### src/rtl/trdb_branch_map_unpacker.sv
// Receive side of the branch-map path: holds one packed branch map and replays
// its outcomes one per handshake, oldest first, to the instruction reconstructor.
module trdb_branch_map_unpacker #(
   parameter int MAP_LEN = 31,
   parameter int CNT_W   = 5
) (
   input  logic               clk_i,
   input  logic               rst_ni,
   input  logic               flush_i,
   input  logic               load_valid_i,
   output logic               load_ready_o,
   input  logic [MAP_LEN-1:0] map_i,
   input  logic [CNT_W-1:0]   branches_i,
   output logic               br_valid_o,
   input  logic               br_ready_i,
   output logic               br_taken_o,
   output logic [CNT_W-1:0]   remaining_o,
   output logic               done_o,
   output logic               err_o
);

   typedef enum logic {IDLE, REPLAY} state_t;

   localparam logic [CNT_W:0] MAP_LEN_C = (CNT_W+1)'(MAP_LEN);

   state_t             state_reg;
   logic [MAP_LEN-1:0] shift_reg;
   logic [CNT_W-1:0]   remaining_reg;
   logic               done_reg;
   logic               err_reg;

   logic               over_len;
   logic [CNT_W-1:0]   load_cnt;
   logic [MAP_LEN-1:0] load_mask;

   assign over_len = {1'b0, branches_i} > MAP_LEN_C;
   assign load_cnt = over_len ? MAP_LEN_C[CNT_W-1:0] : branches_i;

   // Bits above the count are zeroed on capture so the register drains to 0.
   genvar gi;
   generate
      for (gi = 0; gi < MAP_LEN; gi++) begin : g_mask
         assign load_mask[gi] = (32'(load_cnt) > 32'(gi));
      end
   endgenerate

   assign load_ready_o = (state_reg == IDLE) && !flush_i;
   assign br_valid_o   = (state_reg == REPLAY);
   assign br_taken_o   = shift_reg[0];
   assign remaining_o  = remaining_reg;
   assign done_o       = done_reg;
   assign err_o        = err_reg;

   always_ff @(posedge clk_i or negedge rst_ni) begin
      if (!rst_ni) begin
         state_reg     <= IDLE;
         shift_reg     <= '0;
         remaining_reg <= '0;
         done_reg      <= 1'b0;
         err_reg       <= 1'b0;
      end else begin
         done_reg <= 1'b0;
         if (flush_i) begin
            state_reg     <= IDLE;
            shift_reg     <= '0;
            remaining_reg <= '0;
         end else begin
            case (state_reg)
               IDLE: begin
                  if (load_valid_i) begin
                     if (over_len)
                        err_reg <= 1'b1;
                     // An empty map is accepted and acknowledged with done only.
                     if (branches_i == '0) begin
                        done_reg <= 1'b1;
                     end else begin
                        shift_reg     <= map_i & load_mask;
                        remaining_reg <= load_cnt;
                        state_reg     <= REPLAY;
                     end
                  end
               end
               REPLAY: begin
                  if (br_ready_i) begin
                     shift_reg     <= shift_reg >> 1;
                     remaining_reg <= remaining_reg - 1'b1;
                     if (remaining_reg == CNT_W'(1)) begin
                        state_reg <= IDLE;
                        done_reg  <= 1'b1;
                     end
                  end
               end
               default: state_reg <= IDLE;
            endcase
         end
      end
   end

endmodule

### config.mk
export PLATFORM = asap7
export DESIGN_NAME = trdb_branch_map_unpacker
export DESIGN_NICKNAME = d
export VERILOG_FILES = /design/src/rtl/trdb_branch_map_unpacker.sv
export SDC_FILE = /design/constraint.sdc
export NUM_CORES = 1
export LEC_CHECK = 0
export BUFFER_PORTS_ARGS = -buffer_cell BUFx2_ASAP7_75t_R
export CAP_MARGIN = 10
export CORE_ASPECT_RATIO = 0.5
export CORE_MARGIN = 1
export CORE_UTILIZATION = 52
export CORNER = TC
export CTS_BUF_LIST = BUFx4_ASAP7_75t_R BUFx8_ASAP7_75t_R
export DETAILED_ROUTE_END_ITERATION = 12
export GPL_ROUTABILITY_DRIVEN = 0
export PLACE_DENSITY = 0.8
export SYNTH_ARGS = -nofsm -noshare
export SYNTH_HDL_FRONTEND = slang
export SYNTH_SLANG_ARGS = --single-unit
### constraint.sdc
# times in ps, capacitances in fF
create_clock -name clk_i -period 230 [get_ports clk_i]
set_input_delay 34.5 -clock clk_i [delete_from_list [all_inputs] [get_ports clk_i]]
set_output_delay 34.5 -clock clk_i [all_outputs]
set_load 1 [all_outputs]
# Word-level counts from Yosys, hierarchy flattened
# Index checks and enable logic that the tools add are counted.
[word_totals]
inputBits = 41
word_cells = 68
out_inout_bits = 10
register_bits = 38
[op_classes]
n_lt_le_gt_ge = 31
muxes = 22
n_eq_ne = 4
addsub = 1
n_reduce_logical = 4
n_bitwise = 2
[op_table]
columns = ["operator", "n"]
rows = [
  ["2-to-1 mux 31 bit", 4],
  ["> comparator 5 bit (second input constant)", 15],
  ["one-hot mux 31 bit (2 select lines)", 1],
  ["> comparator 5 x 4 -> 1 bit (second input constant)", 8],
  ["bitwise AND 31 bit", 1],
  ["> comparator 5 x 3 -> 1 bit (second input constant)", 4],
  ["2-to-1 mux 5 bit", 4],
  ["> comparator 5 x 1 -> 1 bit (second input constant)", 2],
  ["> comparator 5 x 2 -> 1 bit (second input constant)", 2],
  ["2-to-1 mux 1 bit", 10],
  ["one-hot mux 5 bit (2 select lines)", 1],
  ["inequality test 3 bit (second input constant)", 3],
  ["equality test 5 x 1 -> 1 bit (second input constant)", 1],
  ["zero test 5 bit", 1],
  ["subtractor 5 x 1 -> 5 bit (second input constant)", 1],
  ["one-hot mux 1 bit (2 select lines)", 2],
  ["AND reduction 3 bit", 1],
  ["logical AND 1 bit", 1],
  ["zero test 1 bit", 1],
  ["NOT 1 bit", 1],
]

# Longest topological paths before layout
[logic_depth]
word_depth = 6
ltp_mapped = 7
depth_no_buf = 4

# Worst setup path before layout
# Ideal clock, no wire load.
[synth_timing]
path_type = "input to register"
from = "input port branches_i[0]"
to = "register shift_reg[18]"
required_time_ps = 211.2
t_arrival_ps = 228.2
path_buffers = 3
cell_stages = 7
slack_ps = -16.9
setup_ps = 18.8
path_cell_list = "BUFx6f > OR5x1 > AO221x1 > BUFx6f > BUFx3 > OAI21x1 > OA22x2"
[synth_via]
elab_chain_cells = 6
word_cells_on_any_way = 9
cone_classes = "order compare: 1; eq/ne: 1; mux: 4; bitwise: 1; reduce/logical: 2"
[synth_lines]
columns = ["element", "line_no", "source"]
rows = [
  ["start, declared", "13", "input logic [CNT_W-1:0] branches_i,"],
  ["> comparator 5 bit", "43", "assign load_mask[gi] = (32'(load_cnt) > 32'(gi));"],
  ["bitwise AND 31 bit", "77", "shift_reg <= map_i & load_mask;"],
  ["2-to-1 mux 31 bit", "74", "if (branches_i == '0) begin"],
  ["2-to-1 mux 31 bit", "70", "if (load_valid_i) begin"],
  ["one-hot mux 31 bit (2 select lines)", "68", "case (state_reg)"],
  ["2-to-1 mux 31 bit", "63", "if (flush_i) begin"],
  ["end signal, assigned", "77", ""],
  ["end signal, assigned", "85", "shift_reg <= shift_reg >> 1;"],
  ["end, declared", "27", "logic [MAP_LEN-1:0] shift_reg;"],
]
# Several ways; a longest one is shown, not always the timed one. The select of a mux whose other input is x is not followed.
# A chain may end at the register's enable or synchronous reset.

# Worst setup path after layout
[layout_timing]
from = "register state_reg (netlist: br_valid_o)"
to = "register shift_reg[23]"
[layout_via]
elab_chain_cells = 3
word_cells_on_any_way = 7
cone_classes = "eq/ne: 3; mux: 2; bitwise: 1; reduce/logical: 1"
[layout_lines]
columns = ["element", "line_no", "source"]
rows = [
  ["start, declared", "26", "state_t state_reg;"],
  ["start signal, assigned", "56", "state_reg <= IDLE;"],
  ["start signal, assigned", "64", "state_reg <= IDLE;"],
  ["start signal, assigned", "79", "state_reg <= REPLAY;"],
  ["NOT 1 bit", "n/a", ""],
  ["inequality test 3 bit (no line) or one-hot mux 31 bit (2 select lines) (tied branches)", "n/a", ""],
  ["AND reduction 3 bit (no line) or 2-to-1 mux 31 bit (tied branches)", "n/a", ""],
]
# Several ways; a longest one is shown, not always the timed one.

==> summary by stage <==
Outcome
The run finished, with violations left. The checks that failed: negative setup slack.

Clock tree
For this design, the sink count on the clock tree is 38. After clock tree synthesis, the clock-pin slew on the worst setup and hold paths is around 24 ps. The TritonCTS buffer count is 5.

The count of hold buffers inserted by post-cts repair is 0. In this run the deepest clock path goes through 2 buffers. TritonCTS built the clock tree. The clock latency reported for the late side of the worst-skew pair is about 56 ps. The count of H-tree levels built during CTS is 2.

The clock root buffer is BUFx4_ASAP7_75t_R.

Logic synthesis
For this run, the number of Yosys warnings is 1. The cell with the most instances after synthesis is DFFASRHQNx1_ASAP7_75t_R. DFFASRHQNx1_ASAP7_75t_R takes more of the synthesized area than any other cell. The most used flip-flop cell after synthesis is DFFASRHQNx1_ASAP7_75t_R.

After synthesis, the share of flip-flops with an asynchronous set or reset is 1.000. The mean area per synthesized cell is between 0.1 and 0.15 um2. The post-synthesis cell type count is 30.

After synthesis the cells add up to approximately 33 um2. By area the synthesized netlist is led by DFFASRHQNx1_ASAP7_75t_R 43%, AO32x1_ASAP7_75t_R 8.1%, OA21x2_ASAP7_75t_R 7.4%, AO21x1_ASAP7_75t_R 5.8%, INVx1_ASAP7_75t_R 4.9%. By count the netlist is led by 38 x DFFASRHQNx1_ASAP7_75t_R, 37 x INVx1_ASAP7_75t_R, 24 x OA21x2_ASAP7_75t_R. The total of flip-flops plus latches after synthesis is 38. Of the post-synthesis cell area, the dominant cell type holds 0.4326. Synthesis produced ~250 cells.

For this run, the register share of the synthesized area comes to 0.4326.

Setup path
The path depth of the worst reg2reg path is 6. The kind of cell adding the most delay to the critical path is buffers and inverters. The top fanout value on the critical path is 8. The maximum cell stage delay along the critical path is ~75 ps. The signal on the critical path passes through BUFx3 > BUFx6f > NOR2x2 > BUFx6f > AO221x1 > OA21x2. The number of cells on the critical path is 6. Together, buffers and inverters on the worst path number 3. In this run the worst setup path terminates at shift_reg[23]. The critical path endpoint category is a flop.

The worst register-to-register path ends at shift_reg[23]. The worst setup slack for register-to-register paths is -13 ps. The cell repeated most along the worst path is BUFx6f_ASAP7_75t_R.

The slowest stage of the critical path is the DFFASRHQNx1_ASAP7_75t_R cell. The critical path data arrival time is roughly 280 ps. The critical path is of the flop to flop type. The worst setup path is launched from a flop. For the worst setup path, the data required time is approximately 270 ps.

In this run the critical register-to-register path is launched from br_valid_o. The critical path starts at br_valid_o.

Power
The power density over the cells is between 10000 and 15000 nW/um2. The post-layout total power is 0.4749 mW. The maximum VDD drop is 6616 uV. For this design the static power due to leakage is 33.55 nW.

Min path
The path class of the tightest hold or removal check is primary input to async pin.

Placed design
The count of buffers added on input and output ports is 49. Once detailed placement completed, the half-perimeter wirelength came to around 590 um. Summing all placed instances gives a cell area of 40.53 um2.

Final layout
The flip-flop count of the largest register after layout is 31. The number of diodes added for antenna fixing is 0. Once layout is complete, the utilization of the core stands at 0.7189. After routing the design area is between 40 and 50 um2. The filler cells instantiated in the layout total 303.

The number of nets in the layout is around 400. The share of layout cells above drive strength 1 is 0.4404. Relative to the synthesized area, the layout overhead comes to 31.57%.

Route
Across all layers, the routed design uses about 3000 vias. The detail-routed net length per standard cell is 2.150 um. The detailed router finished its first iteration with 71 violations.

The number of iterations in the first detailed-routing pass is 4. The final routed DRC violation total is 0. Dividing the detail-routed via count by the number of cells gives around 7.5.

The final layout contains routed wiring with a total length of ~860 um. In this run the remaining antenna-violating nets after routing total 0.

Timing
At the pin with the least slew margin, the transition time is between 150 and 200 ps. The hold violation count in the final report was 0. For this run, the top clock speed supported by timing is slightly above 4000 MHz. The clock arrives with approximately 3.2 ps of skew. Setup repair after global routing could not meet its margin everywhere. Hold timing on the final database bottoms out at a slack of approximately 6.1 ps. In the finished design, the share of the clock period the worst path needs comes to 1.056.

The number of max-slew violations in the final report is 0. The smallest clock period supported by the final layout is computed as 242.9 ps. The tightest slew margin relative to the limit is 0.4810.

After layout, the worst setup slack is -12.94 ps. Setup violations remaining at the end of the flow were counted as 32.

Floorplanning
During I/O placement, the number of pins put on the boundary was slightly above 50. The placeable core region is 60.94 um2. From bottom edge to top edge, the die measures 7.659 um. The site row count is 20.

The die covers a little over 100 um2. The initial utilization of the core area, before any placement, comes to 0.5464. From left edge to right edge, the die measures approximately 13 um.

Global routing
For this run, the total global-route usage over all layers was measured as 0.1019. The final global-route overflow total is 0. The first global-routing pass estimated about 1300 um of wire. The via count of the first global-routing pass is between 2000 and 3000. The pin count of the biggest net entering global routing is 39.

Run
The tool flagged a number of max-cap violations equal to 0.
[cells in the final DEF, fill, tap and decap left out, types with 2 or more instances in the layout]
cell / synthesis / routed
BUFx2_ASAP7_75t_R: 14 / 48
DFFASRHQNx1_ASAP7_75t_R: 38 / 38
TIEHIx1_ASAP7_75t_R: 1 / 38
INVx1_ASAP7_75t_R: 37 / 37
OA21x2_ASAP7_75t_R: 24 / 24
AO32x1_ASAP7_75t_R: 23 / 23
AO21x1_ASAP7_75t_R: 22 / 22
BUFx3_ASAP7_75t_R: 4 / 21
BUFx6f_ASAP7_75t_R: 2 / 18
NAND2x1_ASAP7_75t_R: 16 / 15
OR2x2_ASAP7_75t_R: 10 / 9
AND2x2_ASAP7_75t_R: 11 / 6
OA211x2_ASAP7_75t_R: 6 / 6
AND2x4_ASAP7_75t_R: 0 / 5
AO221x1_ASAP7_75t_R: 6 / 5
BUFx4_ASAP7_75t_R: 0 / 5
AND3x1_ASAP7_75t_R: 5 / 4
OR3x1_ASAP7_75t_R: 4 / 4
NOR2x1_ASAP7_75t_R: 5 / 3
AO21x2_ASAP7_75t_R: 3 / 3
AND4x1_ASAP7_75t_R: 4 / 3
NOR2x2_ASAP7_75t_R: 0 / 2
OAI21x1_ASAP7_75t_R: 2 / 2
OA22x2_ASAP7_75t_R: 2 / 2
AO22x1_ASAP7_75t_R: 2 / 2
INVx3_ASAP7_75t_R: 0 / 2
[worst min-delay path by stage]
stage	endpoint	slack, ps	cells after the start	start
6_report	shift_reg[26]	6	1	rst_ni
5_1_grt	shift_reg[30]	9	3	map_i[30]
4_1_cts	br_valid_o	8	3	load_valid_i
3_5_place_dp	br_valid_o	69	3	flush_i
3_3_place_gp	br_valid_o	69	3	flush_i
2_1_floorplan	br_valid_o	13	0	rst_ni
[area by class of cell]
cell class / instances / area, um2 / share of cell area
flip-flops and latches: 38 / 14.41 / 0.3288
multi-input cells: 151 / 16.07 / 0.3667
clock buffers: 6 / 0.6853 / 0.01564
tie cells: 39 / 1.706 / 0.03894
clock inverters: 2 / 0.1458 / 0.003328
well taps: 40 / 1.166 / 0.02662
inverters: 38 / 1.677 / 0.03827
repair buffers: 87 / 7.961 / 0.1817
[cells by family (layout without fill, tap and decap cells)]
family	Yosys count	count (layout)	share of synthesized area
AOI/OAI and AO/OA	94	94	0.3113
buffers and inverters	58	133	0.1003
and+or+nand+nor	57	57	0.1532
DFF	38	38	0.4326
other	2	39	0.002627
[layer usage]
metal  part of all wire  global-route usage  wire (um)  vias to the layer above
M2                 0.32              0.2309        277                     1573
M1                    -                   -          -                     1058
M6                    0                   0          0                        0
M5                0.059             0.03644         51                        0
M7                    0                   0          0                        -
M3                 0.45              0.1958        390                      306
M4                 0.17             0.04002        143                       53
[through the flow]
step / setup slack (ps) / std cells / setup TNS (ps)
2_1_floorplan: 0.5514 / 286 / 0
3_5_place_dp: -13.46 / 380 / -222.0
4_1_cts: -10.67 / 396 / -139.5
3_3_place_gp: -8.655 / 380 / -97.07
5_1_grt: -14.76 / 401 / -328.1
6_report: -12.94 / 401 / -244.1
[what timing repair did]
item                       in CTS  in global routing
pin swaps                       6                 15
setup buffers                   7                  3
setup endpoints to repair      15                 36
gates cloned                    2                  2
gates resized for setup        13                 21
[power by group]
| group | total [mW] | internal (mW) | switching [mW] |
|---|---|---|---|
| logic | 0.165 | 0.0866 | 0.0781 |
| registers | 0.184 | 0.168 | 0.0152 |
| clock network | 0.127 | 0.0575 | 0.0691 |
| total | 0.475 | 0.312 | 0.162 |
Power figures use the tool's default switching activity.
